==> src/rtl/alu_op_issue.sv <==
// ALU issue stage: decodes ALUOp/funct3/funct7[5] into a 4-bit ALU code and queues it with its operands
// in a 2-entry skid buffer. Optional encodings (NOR, EQ) are enabled by defining ALU_OP_EXT_EN.
module alu_op_issue #(
  parameter int          WIDTH      = 32,
  parameter int          CNT_W      = 8,
  parameter logic [3:0]  ILLEGAL_OP = 4'b0010
) (
  input  logic             clk,
  input  logic             reset,
  input  logic             in_valid,
  output logic             in_ready,
  input  logic [1:0]       ALUOp,
  input  logic [2:0]       funct3,
  input  logic             funct7_5,
  input  logic [WIDTH-1:0] a_in,
  input  logic [WIDTH-1:0] b_in,
  output logic             out_valid,
  input  logic             out_ready,
  output logic [3:0]       ALU_Operation,
  output logic [WIDTH-1:0] a,
  output logic [WIDTH-1:0] b,
  output logic             illegal,
  output logic [CNT_W-1:0] illegal_cnt
);

  typedef struct packed {
    logic [3:0]       op;
    logic [WIDTH-1:0] a;
    logic [WIDTH-1:0] b;
    logic             ill;
  } entry_t;

  typedef enum logic [1:0] {EMPTY, ONE, TWO} state_t;

  localparam logic [CNT_W-1:0] CNT_MAX = '1;

  state_t     r_state, w_state_nxt;
  entry_t     r_head, r_skid, w_new;
  logic       r_in_ready;
  logic [CNT_W-1:0] r_cnt;
  logic       w_accept, w_xfer;
  logic       w_load_head, w_head_from_skid, w_load_skid;
  logic [3:0] w_op;
  logic       w_ill;

  // NOTE: every signal driven here gets a default first, so no path leaves it unassigned (no latch).
  always_comb begin
    w_op  = ILLEGAL_OP;
    w_ill = 1'b1;
    case (ALUOp)
      2'b00: begin w_op = 4'b0010; w_ill = 1'b0; end
      2'b01: begin
        if (funct3 == 3'b001) begin
`ifdef ALU_OP_EXT_EN
          w_op  = 4'b1111;
          w_ill = 1'b0;
`endif
        end else begin
          w_op  = 4'b0110;
          w_ill = 1'b0;
        end
      end
      2'b10: begin
        case (funct3)
          3'b000: begin w_op = funct7_5 ? 4'b0110 : 4'b0010; w_ill = 1'b0; end
          3'b111: begin w_op = 4'b0000; w_ill = 1'b0; end
          3'b110: begin w_op = 4'b0001; w_ill = 1'b0; end
          3'b010: begin w_op = 4'b0111; w_ill = 1'b0; end
`ifdef ALU_OP_EXT_EN
          3'b100: if (funct7_5) begin w_op = 4'b1100; w_ill = 1'b0; end
`endif
          default: ;
        endcase
      end
      default: begin
        // I-type ignores funct7_5: there is no register-immediate subtract.
        case (funct3)
          3'b000: begin w_op = 4'b0010; w_ill = 1'b0; end
          3'b111: begin w_op = 4'b0000; w_ill = 1'b0; end
          3'b110: begin w_op = 4'b0001; w_ill = 1'b0; end
          3'b010: begin w_op = 4'b0111; w_ill = 1'b0; end
          default: ;
        endcase
      end
    endcase
  end

  assign w_new    = '{op: w_op, a: a_in, b: b_in, ill: w_ill};
  assign w_accept = in_valid & r_in_ready;
  assign w_xfer   = (r_state != EMPTY) & out_ready;

  always_comb begin
    w_state_nxt      = r_state;
    w_load_head      = 1'b0;
    w_head_from_skid = 1'b0;
    w_load_skid      = 1'b0;
    case (r_state)
      EMPTY: if (w_accept) begin
        w_state_nxt = ONE;
        w_load_head = 1'b1;
      end
      ONE: begin
        if (w_accept && !w_xfer) begin
          w_state_nxt = TWO;
          w_load_skid = 1'b1;
        end else if (w_xfer && !w_accept) begin
          w_state_nxt = EMPTY;
        end else if (w_accept && w_xfer) begin
          w_load_head = 1'b1;
        end
      end
      TWO: if (w_xfer) begin
        w_state_nxt      = ONE;
        w_head_from_skid = 1'b1;
      end
      default: w_state_nxt = EMPTY;
    endcase
  end

  // NOTE: sequential state uses non-blocking assignments so all flops sample pre-edge values together.
  always_ff @(posedge clk) begin
    if (reset) begin
      r_state    <= EMPTY;
      r_in_ready <= 1'b1;
      r_cnt      <= '0;
    end else begin
      r_state    <= w_state_nxt;
      r_in_ready <= (w_state_nxt != TWO);
      if (w_accept && w_ill && (r_cnt != CNT_MAX))
        r_cnt <= r_cnt + 1'b1;
    end
  end

  always_ff @(posedge clk) begin
    if (reset)
      r_head <= '0;
    else if (w_load_head)
      r_head <= w_new;
    else if (w_head_from_skid)
      r_head <= r_skid;
  end

  // NOTE: the skid entry is data-only storage qualified by r_state, so it needs no reset.
  always_ff @(posedge clk) begin
    if (w_load_skid)
      r_skid <= w_new;
  end

  assign in_ready      = r_in_ready;
  assign out_valid     = (r_state != EMPTY);
  assign ALU_Operation = r_head.op;
  assign a             = r_head.a;
  assign b             = r_head.b;
  assign illegal       = r_head.ill;
  assign illegal_cnt   = r_cnt;

endmodule

==> config.mk <==
export PLATFORM = ihp-sg13g2
export DESIGN_NAME = alu_op_issue
export DESIGN_NICKNAME = d
export VERILOG_FILES = /design/src/rtl/alu_op_issue.sv
export SDC_FILE = /design/constraint.sdc
export NUM_CORES = 1
export LEC_CHECK = 0
export ABC_AREA = 1
export BUFFER_PORTS_ARGS = -buffer_cell sg13g2_buf_4
export CORE_ASPECT_RATIO = 0.75
export CORE_MARGIN = 20
export CORE_UTILIZATION = 29
export DETAILED_ROUTE_END_ITERATION = 6
export GPL_TIMING_DRIVEN = 0
export SETUP_SLACK_MARGIN = 0.4
export SLEW_MARGIN = 20
export SYNTH_ARGS = -nofsm -noshare
export SYNTH_HDL_FRONTEND = slang
export SYNTH_SLANG_ARGS = --single-unit
==> constraint.sdc <==
create_clock -name clk -period 0.9 [get_ports clk]
set_input_delay 0.09 -clock clk [delete_from_list [all_inputs] [get_ports clk]]
set_output_delay 0.09 -clock clk [all_outputs]
set_load 0.03 [all_outputs]
Word-level counts from Yosys, hierarchy flattened
Index checks and enable logic that the tools add are counted.
{"block": "totals", "out_inout_bits": 79, "in_bits": 74, "reg_bits": 149, "wordCells": 61}
{"block": "classes", "mux": 24, "eq_ne": 10, "n_reduce_logical": 13, "n_addsub": 1, "bitwise": 2}
{"cell": "$mux W69", "count": 2}
{"cell": "$pmux W3 S3", "count": 2}
{"cell": "$pmux W3 S4", "count": 1}
{"cell": "$mux W1", "count": 10}
{"cell": "$add A8 B1 Y8 const B", "count": 1}
{"cell": "$mux W2", "count": 4}
{"cell": "$ne A8 B8 Y1 const B", "count": 1}
{"cell": "$eq A3 B3 Y1 const B", "count": 2}
{"cell": "$mux W3", "count": 2}
{"cell": "$pmux W2 S3", "count": 1}
{"cell": "$logic_and A1 B1 Y1", "count": 5}
{"cell": "$eq A2 B1 Y1 const B", "count": 2}
{"cell": "$eq A2 B2 Y1 const B", "count": 2}
{"cell": "$logic_not A2 Y1", "count": 2}
{"cell": "$pmux W1 S2", "count": 2}
{"cell": "$reduce_bool A2 Y1", "count": 2}
{"cell": "$reduce_or A4 Y1", "count": 1}
{"cell": "$eq A3 B1 Y1 const B", "count": 1}
{"cell": "$eq A3 B2 Y1 const B", "count": 1}
{"cell": "$logic_not A3 Y1", "count": 1}
{"cell": "$and A1 B1 Y1", "count": 2}
{"cell": "$logic_not A1 Y1", "count": 2}
{"cell": "$ne A2 B2 Y1 const B", "count": 1}

Logic depth before layout (Yosys ltp)
Gate-level depths: netlist of run 1.
{"block": "logic_depth", "ltp_word": 8, "depth_mapped": 10, "mapped_depth_nobuf": 9}

Least setup slack after synthesis of run 1
OpenSTA, ideal clock, no wires.
{"block": "synth_timing", "path_type": "reg-to-reg", "startpoint": "reg r_in_ready, in the netlist in_ready", "endpoint": "reg r_head (netlist bit b[10])", "stages_incl_launch_ff": 11, "t_arrival_ns": 0.975, "setup_slack_ns": -0.201, "synth_period_minus_slack_ns": 1.101, "n_path_buf": 4, "required_ns": 0.774, "setup_ns": 0.126, "cell_sequence": "dfrbpq_1 -> nand2_2 -> inv_1 -> and3_1 -> buf_4 -> nor2_2 -> buf_4 -> buf_8 -> buf_8 -> nand2_1 -> a21oi_1"}
{"block": "synth_between", "elab_chain_len": 7, "word_cells_on_any_way": 12, "classes_between": "mux (6); bitwise (1); reduce/logical (5)"}
{"item": "from (decl)", "line_no": "39", "text": "logic r_in_ready;"}
{"item": "from (signal assigned)", "line_no": "128", "text": "r_in_ready <= (w_state_nxt != TWO);"}
{"item": "$and A1 B1 Y1 *", "line_no": "89", "text": "assign w_accept = in_valid & r_in_ready;"}
{"item": "$logic_and A1 B1 Y1 / $logic_not A1 Y1 (equally long branches)", "line_no": "108, 106"}
{"item": "$mux W1 / $logic_and A1 B1 Y1 (equally long branches)", "line_no": "108, 106"}
{"item": "$mux W1", "line_no": "106", "text": "end else if (w_xfer && !w_accept) begin"}
{"item": "$mux W1", "line_no": "103", "text": "if (w_accept && !w_xfer) begin"}
{"item": "$pmux W1 S2 *", "line_no": "97", "text": "case (r_state)"}
{"item": "$mux W69 / $reduce_bool A2 Y1 (equally long branches)"}
{"item": "to (signal assigned)", "line_no": "138", "text": "r_head <= w_new;"}
{"item": "to (signal assigned)", "line_no": "140", "text": "r_head <= r_skid;"}
{"item": "to (decl)", "line_no": "38", "text": "entry_t r_head, r_skid, w_new;"}
Mark *: on every way between the ends. The rest lies on a longest branch, timed or not.
A chain may end at the register's enable or synchronous reset.

Worst setup path after layout of run 1
{"block": "layout_timing", "startpoint": "reg r_in_ready, in the netlist in_ready", "endpoint": "reg r_head (netlist bit b[7])"}
The elaborated chain is that of the path after synthesis.

==> results.json, run 1 <==
{
  "outcome": "finished with violations",
  "failed_checks": "negative hold slack, max-fanout violations, negative setup slack",
  "fp.dieW_um": 270,
  "seqCellArea_um2": 7340,
  "metal4_length_um": 118,
  "clock_power_share_pct": 36.3,
  "crit_start": "in_ready",
  "drt_pass1_iterations": 4,
  "initial_core_util_pct": 30.2,
  "switching_share_pct": 18.2,
  "arrival_ns": 1.36,
  "powerDensity_nw_per_um2": 966,
  "num_antenna_cells": 0,
  "vias": 5755,
  "top_layer_used": "Metal4",
  "cts_root_buffer": "buf_8",
  "syn_avg_cell_area_um2": 20.8,
  "grt_pass1_wl_um": 46500,
  "drt_wl_total_um": 31900,
  "drv_slew": 0,
  "dp_hpwl_um": 22100,
  "ys_warn_count": 1,
  "antenna_found_initial": 0,
  "area_growth_syn_to_layout_pct": 91.5,
  "min_path_cells": 4,
  "grt_max_degree": 17,
  "rsz0062_at_grt": "true",
  "hold_path.startpoint": "funct3[0]",
  "ys_seq_elements": 147,
  "cts_tree": "built",
  "p_sw_mw": 3.87,
  "core_um2": 38200,
  "p_seq_share_pct": 49.9,
  "drtAntennaViolNets": 0,
  "dr_wl_metal3_um": 14200,
  "r2r_slack_ns": -0.22,
  "drc": 0,
  "syn-cell-area_um2": 11500,
  "r2r_start": "in_ready",
  "final_util_pct": 57.8,
  "multi_input_area_um2": 4120,
  "drv_fanout": 1,
  "grtUsageTotal_pct": 7.16,
  "crit_path_start_kind": "flip-flop",
  "cp_max_fo": 8,
  "end_kind": "flip-flop",
  "via_per_inst": 4.99,
  "vdd_drop_max_v": 0.0180,
  "ff2ff_path_depth": 12,
  "synth_cell_types": 28,
  "grt-ovfl-total": 0,
  "wire_per_inst_um": 27.7,
  "cts_sinks": 147,
  "wl_metal2_um": 17600,
  "power_frac_comb_pct": 13.8,
  "taps": 0,
  "hold_path_end": "ALU_Operation[0]",
  "setup_viol": 146,
  "pre_cts_ws_ns": -0.795,
  "die_y_um": 213,
  "rows": 44,
  "drive_above_1_share_pct": 40.7,
  "clkTransAtPathRegs_ns": 0.03,
  "fmax_mhz": 893,
  "fin_ws_ns": -0.220,
  "crit_required_ns": 1.14,
  "seq_area_frac_synth_pct": 62.6,
  "filler_cell_count": 1919,
  "ios": 153,
  "clockBufferDepth": 3,
  "p_int_mw": 17.4,
  "numCtsBuffers": 49,
  "tightestPinTransition_ns": 0.281,
  "p_leak_nw": 1270,
  "timing.rr.end": "b[7]",
  "cap_violations": 0,
  "worstSkewPairLatency_ns": 0.37,
  "fin_crit_sh_pct": 124,
  "finalWeightedCongestion": 0.529,
  "period_minus_slack_ns": 1.12,
  "portBuffers": 150,
  "path_class": "flip-flop to flip-flop",
  "first_iter_violations": 164,
  "grt_pass1_vias": 6294,
  "h-tree-depth": 5,
  "hold_violations": 1,
  "clock-skew-final_ns": 0.0114,
  "die_area_um2": 57400,
  "worst_slew_margin_rel_pct": 88.8,
  "hold_ws_ns": -0.000806,
  "hold_path_class": "primary input to flip-flop",
  "finalPower_mw": 21.3,
  "final_net_count": 1215,
  "postSynthCellCount": 554
}
placed cells by master (no fill, tap or decap), drive strengths merged:
cell type / n
nand3b: 1
nand2: 85
dfrbpq: 147
xnor2: 4
nor2: 14
tiehi: 147
buf: 418
nand4: 1
mux2: 66
tielo: 1
inv: 30
dlygate4sd3: 65
a22oi: 68
o21ai: 5
a21oi: 76
xor2: 1
nand3: 14
nand2b: 3
nor3: 6
and3: 1
worst max-delay path: stages, from the launching register on:
cell,delay [ns]
dfrbpq_2,0.18
nand2_2,0.06
inv_2,0.04
and3_1,0.12
buf_8,0.09
nor2_2,0.04
buf_8,0.09
buf_16,0.08
buf_16,0.07
buf_16,0.07
buf_16,0.08
nand2_2,0.03
a21oi_2,0.04
timing repair:
action,4_1_cts,5_1_grt
setup endpoints to repair,225,225
pin swaps,44,30
hold buffers,64,1
hold endpoints to repair,132,4
resized for setup,358,59
setup buffers,106,33
logic make-up (layout without fill, tap and decap cells):
| group | count (synthesis) | in the layout | share of synthesized area, % |
|---|---|---|---|
| buffers and inverters | 60 | 513 | 4.64 |
| xor gates and xnor gates | 5 | 5 | 0.631 |
| DFF | 147 | 147 | 62.6 |
| other | 2 | 148 | 0.126 |
| AOI/OAI and AO/OA | 149 | 149 | 13.0 |
| and+or+nand+nor | 125 | 125 | 8.63 |
| muxes | 66 | 66 | 10.4 |
metal layers:
layer	vias to the layer above	track usage, %
Metal1	3127	-
Metal2	2597	17.1
Metal3	31	12.1
Metal4	0	0
Metal5	-	0
worst max path at each step:
stage / endpoint / slack, ns
2_1_floorplan: illegal_cnt[5] / -0.12
3_3_place_gp: b[8] / -0.27
3_5_place_dp: b[10] / -0.79
4_1_cts: b[10] / -0.22
5_1_grt: illegal_cnt[6] / -0.28
6_report: b[7] / -0.22
sequential cells by signal, summed over array words and instances (netlist names):
register,flops
r_skid,68
a,32
b,32
illegal_cnt,8
ALU_Operation,3
r_state,2
illegal,1
in_ready,1
power by group through the flow:
stage | combinational (mW) | sequential [mW] | clock, mW
3_5_place_dp | 1.81 | 10.6 | 0
4_1_cts | 2.77 | 10.6 | 7.78
5_1_grt | 3.13 | 10.7 | 8.13
6_report | 2.94 | 10.6 | 7.73
3_3_place_gp | 1.74 | 10.6 | 0
2_1_floorplan | 0.924 | 10.7 | 0
area by class of cell:
cell class                 count  area share [%]
clock inverter                13           0.321
multi-input combinational    345            18.7
buffer                        43            4.72
timing repair buffer         390            30.7
clock buffer                  50            6.86
sequential                   147            33.3
inverter                      17           0.568
tie                          148            4.87
stage by stage:
stage          cell area (µm²)  TNS (ns)  cells
3_5_place_dp             15300    -53.77    886
6_report                 22000    -21.45   1153
3_3_place_gp             15000    -17.12    850
5_1_grt                  22000    -29.74   1153
4_1_cts                  21300    -18.69   1119
2_1_floorplan            12800     -7.00    700
synthesized netlist by cell type:
cell	count	area share (%)
a21oi_1	72	5.7
a21oi_2	4	0.50
a22oi_1	68	6.4
and3_1	1	0.11
buf_1	18	1.1
buf_2	16	1.3
buf_4	6	0.76
buf_8	3	0.61
dfrbpq_1	147	63
inv_1	15	0.71
inv_2	1	0.063
inv_4	1	0.095
mux2_1	66	10
nand2_1	81	5.1
nand2_2	4	0.38
nand2b_1	3	0.24
nand3_1	14	1.1
nand3b_1	1	0.11
nand4_1	1	0.095
nor2_1	12	0.76
nor2_2	2	0.19
nor3_1	5	0.39
nor3_2	1	0.14
o21ai_1	5	0.39
tiehi	1	0.063
tielo	1	0.063
xnor2_1	4	0.50
xor2_1	1	0.13
Note: power is estimated with default switching activity, not from simulation.
==> run 2: changes to the inputs <==
--- a/config.mk
+++ b/config.mk
@@ -7,12 +7,14 @@
 export LEC_CHECK = 0
 export ABC_AREA = 1
 export BUFFER_PORTS_ARGS = -buffer_cell sg13g2_buf_4
+export CAP_MARGIN = 20
 export CORE_ASPECT_RATIO = 0.75
 export CORE_MARGIN = 20
-export CORE_UTILIZATION = 29
+export CORE_UTILIZATION = 49
 export DETAILED_ROUTE_END_ITERATION = 6
 export GPL_TIMING_DRIVEN = 0
-export SETUP_SLACK_MARGIN = 0.4
+export PLACE_DENSITY = 0.78
+export SETUP_SLACK_MARGIN = 0.15
 export SLEW_MARGIN = 20
 export SYNTH_ARGS = -nofsm -noshare
 export SYNTH_HDL_FRONTEND = slang
==> results.json, run 2 <==
{
  "cts_sinks": 147,
  "synth_cell_types": 28,
  "ys_top_cells_by_area": "dfrbpq_1, mux2_1, a22oi_1, a21oi_1, nand2_1",
  "synthTopCellsByCount": "dfrbpq_1, nand2_1, a21oi_1, a22oi_1, mux2_1",
  "synth_comb_area_leader": "compound AO/OA/AOI/OAI gates",
  "stop_error": "[ERROR DPL-0033] detailed placement checks failed during check placement.",
  "ys_seq_elements": 147,
  "antenna_found_initial": 0,
  "ys_warn_count": 1,
  "h-tree-depth": 5,
  "postSynthCellCount": 554,
  "synth-xor-area-share_pct": 0.631,
  "seq_area_frac_synth_pct": 62.6,
  "crit_endpoint": "illegal_cnt[5]$_SDFFE_PP0P_/D",
  "synth_top_area_share_pct": 62.6,
  "synth_top_cell_by_area": "dfrbpq_1",
  "synth_most_common_cell": "dfrbpq_1",
  "numCtsBuffers": 49,
  "initial_core_util_pct": 50.7,
  "yosys.area_share.simple_pct": 8.63,
  "dp_hpwl_um": 21000,
  "synthFlopType": "dfrbpq_1",
  "worst-ep-kind": "register input",
  "clockBufferDepth": 3,
  "rows": 34,
  "grt_max_degree": 17,
  "fp.dieW_um": 217,
  "synthMuxAreaShare_pct": 10.4,
  "die_y_um": 173,
  "portBuffers": 150,
  "ios": 153,
  "cts_root_buffer": "buf_8",
  "synth_compound_area_share_pct": 13.0,
  "haltStage": "global routing (5_1_grt)",
  "outcome": "stopped before the end",
  "syn_avg_cell_area_um2": 20.8,
  "syn-cell-area_um2": 11500,
  "finalWeightedCongestion": 0.559
}
-- run 2: cell counts after synthesis --
Identical to the previous run, type by type.
-- run 2: metrics by stage --
stage | instances | hold WS (ns) | setup WS (ns) | util (%) | area, µm²
2_1_floorplan | 700 | 0.221 | -0.124 | - | 12800
3_3_place_gp | 850 | 0.279 | -0.205 | 66.2 | 15000
3_5_place_dp | 886 | 0.289 | -0.714 | 67.3 | 15300
4_1_cts | 1101 | 0.00818 | -0.215 | 91.8 | 20800
-- run 2: timing repair --
action,4_1_cts
hold buffers,67
pin swaps,28
hold endpoints to repair,132
setup endpoints to repair,223
resized for setup,328
setup buffers,85
-- run 2: logic make-up after synthesis --
| kind of cell | after synthesis |
|---|---|
| AOI/OAI and AO/OA | 149 |
| xor gates and xnor gates | 5 |
| buffers and inverters | 60 |
| DFF | 147 |
| muxes | 66 |
| other | 2 |
| and+or+nand+nor | 125 |
==> run 3: changes to the inputs <==
--- a/config.mk
+++ b/config.mk
@@ -8,13 +8,11 @@
 export ABC_AREA = 1
 export BUFFER_PORTS_ARGS = -buffer_cell sg13g2_buf_4
 export CAP_MARGIN = 20
-export CORE_ASPECT_RATIO = 0.75
 export CORE_MARGIN = 20
-export CORE_UTILIZATION = 49
+export CORE_UTILIZATION = 40
 export DETAILED_ROUTE_END_ITERATION = 6
 export GPL_TIMING_DRIVEN = 0
-export PLACE_DENSITY = 0.78
-export SETUP_SLACK_MARGIN = 0.15
+export PLACE_DENSITY_LB_ADDON = 0.15
 export SLEW_MARGIN = 20
 export SYNTH_ARGS = -nofsm -noshare
 export SYNTH_HDL_FRONTEND = slang
==> constraint.sdc (replaced) <==
create_clock -name clk -period 1.2 [get_ports clk]
set_input_delay 0.12 -clock clk [delete_from_list [all_inputs] [get_ports clk]]
set_output_delay 0.12 -clock clk [all_outputs]
set_load 0.03 [all_outputs]
==> results.json, run 3 (synthesized netlist as in run 1, its figures left out) <==
{
  "outcome": "finished with violations",
  "failed_checks": "max-fanout violations",
  "vias": 5370,
  "path_class": "flip-flop to flip-flop",
  "p_sw_mw": 2.66,
  "clock_power_share_pct": 37.7,
  "fp.dieW_um": 210,
  "cap_violations": 0,
  "initial_core_util_pct": 40.8,
  "h-tree-depth": 5,
  "fin_crit_sh_pct": 96.5,
  "num_antenna_cells": 0,
  "hold_path_class": "primary input to flip-flop",
  "p_seq_share_pct": 52.2,
  "fin_ws_ns": 0.0416,
  "final_util_pct": 64.7,
  "die_area_um2": 43900,
  "core_um2": 28200,
  "rsz0062_at_grt": "true",
  "ios": 153,
  "cts_root_buffer": "buf_8",
  "clkTransAtPathRegs_ns": 0.03,
  "antenna_found_initial": 0,
  "numCtsBuffers": 49,
  "finalPower_mw": 15.2,
  "first_iter_violations": 206,
  "fin_area_um2": 18200,
  "top_register": "r_skid",
  "worstSkewPairLatency_ns": 0.37,
  "drv_slew": 0,
  "grtUsageTotal_pct": 8.09,
  "drt_wl_total_um": 26700,
  "drc": 0,
  "switching_share_pct": 17.5,
  "stdcell_count": 1033,
  "drv_fanout": 1,
  "arrival_ns": 1.40,
  "pre_cts_ws_ns": -0.422,
  "placed_area_um2": 15000,
  "layout_common_cells": "buf_4, tiehi, dfrbpq_1",
  "grt_pass1_wl_um": 40800,
  "crit_path_start_kind": "flip-flop",
  "power_frac_comb_pct": 10.2,
  "p_leak_nw": 789,
  "taps": 0,
  "powerDensity_nw_per_um2": 832,
  "final_net_count": 1096,
  "clock-skew-final_ns": 0.00534,
  "drt_pass1_iterations": 4,
  "cts_sinks": 147,
  "fmax_mhz": 863,
  "filler_cell_count": 1353,
  "p_int_mw": 12.5,
  "drive_above_1_share_pct": 26.9,
  "wire_per_inst_um": 25.9,
  "grt_pass1_vias": 5854,
  "dp_hpwl_um": 20400,
  "dp.cells": 886,
  "largest_register_ffs": 68,
  "hold_violations": 0,
  "layout_commonest_cell": "buf_4",
  "finalWeightedCongestion": 0.563,
  "worst_slew_margin_rel_pct": 90.1,
  "tightestPinTransition_ns": 0.247,
  "via_per_inst": 5.20,
  "end_kind": "flip-flop",
  "portBuffers": 150,
  "drtAntennaViolNets": 0,
  "setup_viol": 0,
  "crit_required_ns": 1.44,
  "area_growth_syn_to_layout_pct": 58.5,
  "rows": 44,
  "cp_max_fo": 8,
  "period_minus_slack_ns": 1.16,
  "grt-ovfl-total": 0,
  "die_y_um": 210,
  "cts_tree": "built",
  "clockBufferDepth": 3,
  "grt_max_degree": 17,
  "vdd_drop_max_v": 0.0176
}
==> run 3: routing by layer <==
| layer | share of wire [%] | track usage [%] | wire, µm |
|---|---|---|---|
| Metal5 | 0.0037 | 0 | 1 |
| Metal4 | 2.2 | 0.0603 | 585 |
| Metal3 | 43 | 12.6 | 11600 |
| Metal2 | 54 | 20.6 | 14600 |
==> run 3: area by class of cell <==
| cell class | count | area (µm²) | area share [%] |
|---|---|---|---|
| Sequential cell | 147 | 7210 | 39.5 |
| Timing Repair Buffer | 271 | 3930 | 21.5 |
| Multi-Input combinational cell | 345 | 3810 | 20.9 |
| Clock buffer | 49 | 1500 | 8.25 |
| Tie cell | 148 | 1070 | 5.89 |
| Buffer | 43 | 539 | 2.95 |
| Inverter | 17 | 107 | 0.587 |
| Clock inverter | 13 | 70.8 | 0.388 |
==> run 3: final timing paths <==
check              from               end  slack, ns  depth (start not counted)
min            ALUOp[1]  ALU_Operation[0]       0.03                          5
max            in_ready              b[8]       0.04                         12
max reg2reg    in_ready              b[8]       0.04                         12
min reg2reg  r_skid[66]        r_skid[66]       0.29                          2
==> run 3: what timing repair did <==
item,4_1_cts,5_1_grt
hold buffers,66,0
setup buffers,4,16
resized for setup,42,35
pin swaps,4,14
hold endpoints to repair,129,0
endpoints found under the setup margin,89,75
==> run 3: critical path: stages (launching register included) <==
cell and delay, ns:
dfrbpq_2 0.18, nand2_2 0.06, inv_2 0.04, and3_1 0.13, buf_8 0.09, nor2_2 0.03, buf_8 0.09, buf_16 0.07
buf_16 0.07, buf_16 0.07, buf_16 0.07, nand2_1 0.04, a21oi_1 0.06
==> run 3: power by group through the flow <==
stage                     Clock, mW  Combinational, mW  Sequential, mW
after floorplan                   0              0.646            8.00
after global placement            0               1.23            7.93
after detailed placement          0               1.29            7.96
after CTS                      5.78               1.49            7.91
after global routing           6.02               1.67            7.97
final                          5.71               1.55            7.91
==> run 3: metrics by stage <==
stage,hold slack (ns),setup TNS [ns]
final,0.0328,0
after floorplan,0.251,0
after global routing,0.0268,-0.196
after global placement,0.283,0
after detailed placement,0.287,-16.77
after CTS,0.0114,0
==> run 4: changes to the inputs <==
==> constraint.sdc (replaced) <==
create_clock -name clk -period 1.06 [get_ports clk]
set_input_delay 0.106 -clock clk [delete_from_list [all_inputs] [get_ports clk]]
set_output_delay 0.106 -clock clk [all_outputs]
set_load 0.03 [all_outputs]
==> results.json, run 4 (synthesized netlist as in run 1, its figures left out) <==
{
  "fp.dieW_um": 210,
  "rsz0062_at_grt": "true",
  "largest_register_ffs": 68,
  "clkTransAtPathRegs_ns": 0.03,
  "cts_root_buffer": "buf_8",
  "cts_sinks": 147,
  "vdd_drop_max_v": 0.0371,
  "drv_slew": 0,
  "slowest_delay_ns": 0.19,
  "cpMostUsedCell": "buf_8",
  "hold_violations": 0,
  "finalWeightedCongestion": 0.558,
  "p_sw_mw": 3.04,
  "antenna_found_initial": 0,
  "drt_wl_total_um": 27100,
  "end_kind": "flip-flop",
  "p_leak_nw": 767,
  "fin_area_um2": 18900,
  "drive_above_1_share_pct": 30.7,
  "cp_max_fo": 8,
  "wire_per_inst_um": 25.8,
  "first_iter_violations": 234,
  "filler_cell_count": 1290,
  "drt_pass1_iterations": 4,
  "clockBufferDepth": 3,
  "switching_share_pct": 17.5,
  "portBuffers": 150,
  "layout_commonest_cell": "buf_4",
  "initial_core_util_pct": 40.8,
  "drtAntennaViolNets": 0,
  "p_seq_share_pct": 51.7,
  "powerDensity_nw_per_um2": 914,
  "drc": 0,
  "numCtsBuffers": 49,
  "cap_violations": 0,
  "clock_power_share_pct": 37.2,
  "setup_viol": 73,
  "top_register": "r_skid",
  "worstSkewPairLatency_ns": 0.37,
  "fin_ws_ns": -0.0891,
  "via_per_inst": 5.24,
  "cts_tree": "built",
  "hold_ws_ns": 0.0134,
  "taps": 0,
  "fin_crit_sh_pct": 108,
  "ios": 153,
  "layout_common_cells": "buf_4, tiehi, dfrbpq_1",
  "dp_hpwl_um": 20200,
  "die_y_um": 210,
  "path_cells": "buf_1, nor2_2, nand2_2, inv_4, buf_8, buf_8, buf_2, buf_8, a22oi_1, a21oi_2",
  "path_class": "flip-flop to flip-flop",
  "power_frac_comb_pct": 11.0,
  "die_area_um2": 43900,
  "grtUsageTotal_pct": 8.25,
  "clock-skew-final_ns": 0.00301,
  "arrival_ns": 1.39,
  "path_delay_family": "buffers and inverters",
  "setup-tns-final_ns": -2.98,
  "vias": 5505,
  "tightestPinTransition_ns": 0.251,
  "failed_checks": "max-fanout violations, negative setup slack",
  "grt_max_degree": 17,
  "fmax_mhz": 870,
  "placed_area_um2": 15000,
  "worst_slew_margin_rel_pct": 90.0,
  "cpMaxStageDelayCell": "dfrbpq_2",
  "grt-ovfl-total": 0,
  "final_net_count": 1113,
  "grt_pass1_vias": 5952,
  "p_int_mw": 14.3,
  "outcome": "finished with violations",
  "grt_pass1_wl_um": 41500,
  "area_growth_syn_to_layout_pct": 64.6,
  "core_um2": 28200,
  "critical_path_buf_inv_count": 6,
  "rows": 44,
  "drv_fanout": 1,
  "crit_required_ns": 1.30,
  "hold_path_class": "primary input to flip-flop",
  "crit_path_start_kind": "flip-flop",
  "h-tree-depth": 5,
  "period_minus_slack_ns": 1.15,
  "num_antenna_cells": 0
}
## run 4: changes by cell type in the layout (fill, tap and decap cells not counted), moves of 3 or more
| cell | previous run | this run |
|---|---|---|
| a21oi_1 | 69 | 58 |
| buf_2 | 21 | 14 |
| nand2_1 | 74 | 64 |
| buf_16 | 20 | 23 |
| buf_8 | 49 | 70 |
| buf_1 | 50 | 47 |
| nand2_2 | 11 | 21 |
| a21oi_2 | 7 | 18 |
## run 4: worst register-to-register path, stage by stage (launching register included)
cell and delay, ns:
dfrbpq_2 0.19, buf_1 0.08, nor2_2 0.09, nand2_2 0.08, inv_4 0.06, buf_8 0.09, buf_8 0.08, buf_2 0.10
buf_8 0.09, a22oi_1 0.09, a21oi_2 0.08
## run 4: what timing repair did
| item | in CTS | in global routing |
|---|---|---|
| setup buffers | 26 | 27 |
| setup endpoints to repair | 132 | 129 |
| hold buffers | 68 | 0 |
| endpoints found under the hold margin | 131 | 0 |
| gates resized for setup | 97 | 56 |
| pin swaps | 20 | 14 |
## run 4: worst paths after layout
kind / from / to / slack, ns / depth (start not counted)
min: reset / a[0] / 0.01 / 3
max reg2reg: r_state[0] / b[8] / -0.09 / 10
max: r_state[0] / b[8] / -0.09 / 10
min reg2reg: b[7] / b[7] / 0.30 / 2
## run 4: power groups by stage
stage / Clock, mW / Combinational (mW) / Sequential, mW
after CTS: 6.54 / 1.81 / 8.96
after global placement: 0 / 1.39 / 8.98
after global routing: 6.82 / 2.06 / 9.02
after floorplan: 0 / 0.731 / 9.06
after detailed placement: 0 / 1.46 / 9.01
final: 6.45 / 1.91 / 8.96
## run 4: stage by stage
| stage | utilization (%) | power (mW) | cells | setup WS [ns] |
|---|---|---|---|---|
| 2_1_floorplan | - | 9.79 | 700 | 0.0144 |
| 3_3_place_gp | 52.3 | 10.4 | 850 | -0.102 |
| 3_5_place_dp | 53.3 | 10.5 | 886 | -0.542 |
| 4_1_cts | 65.5 | 17.3 | 1036 | -0.0718 |
| 5_1_grt | 67.2 | 17.9 | 1050 | -0.144 |
| 6_report | 67.2 | 17.3 | 1050 | -0.0891 |
## run 4: metal layers
metal / up-vias / track usage, % / routed length (µm)
Metal1: 2934 / - / -
Metal2: 2481 / 21.3 / 15200
Metal3: 90 / 12.6 / 11500
Metal4: 0 / 0.0703 / 475
Metal5: - / 0 / 0
## run 4: layout make-up
class | instances | area [µm²] | share of cell area (%)
Multi-Input combinational cell | 345 | 3910 | 20.6
Tie cell | 148 | 1070 | 5.67
Clock buffer | 49 | 1500 | 7.94
Timing Repair Buffer | 292 | 4440 | 23.5
Buffer | 39 | 619 | 3.27
Clock inverter | 13 | 70.8 | 0.374
Sequential cell | 147 | 7210 | 38.1
Inverter | 17 | 109 | 0.575
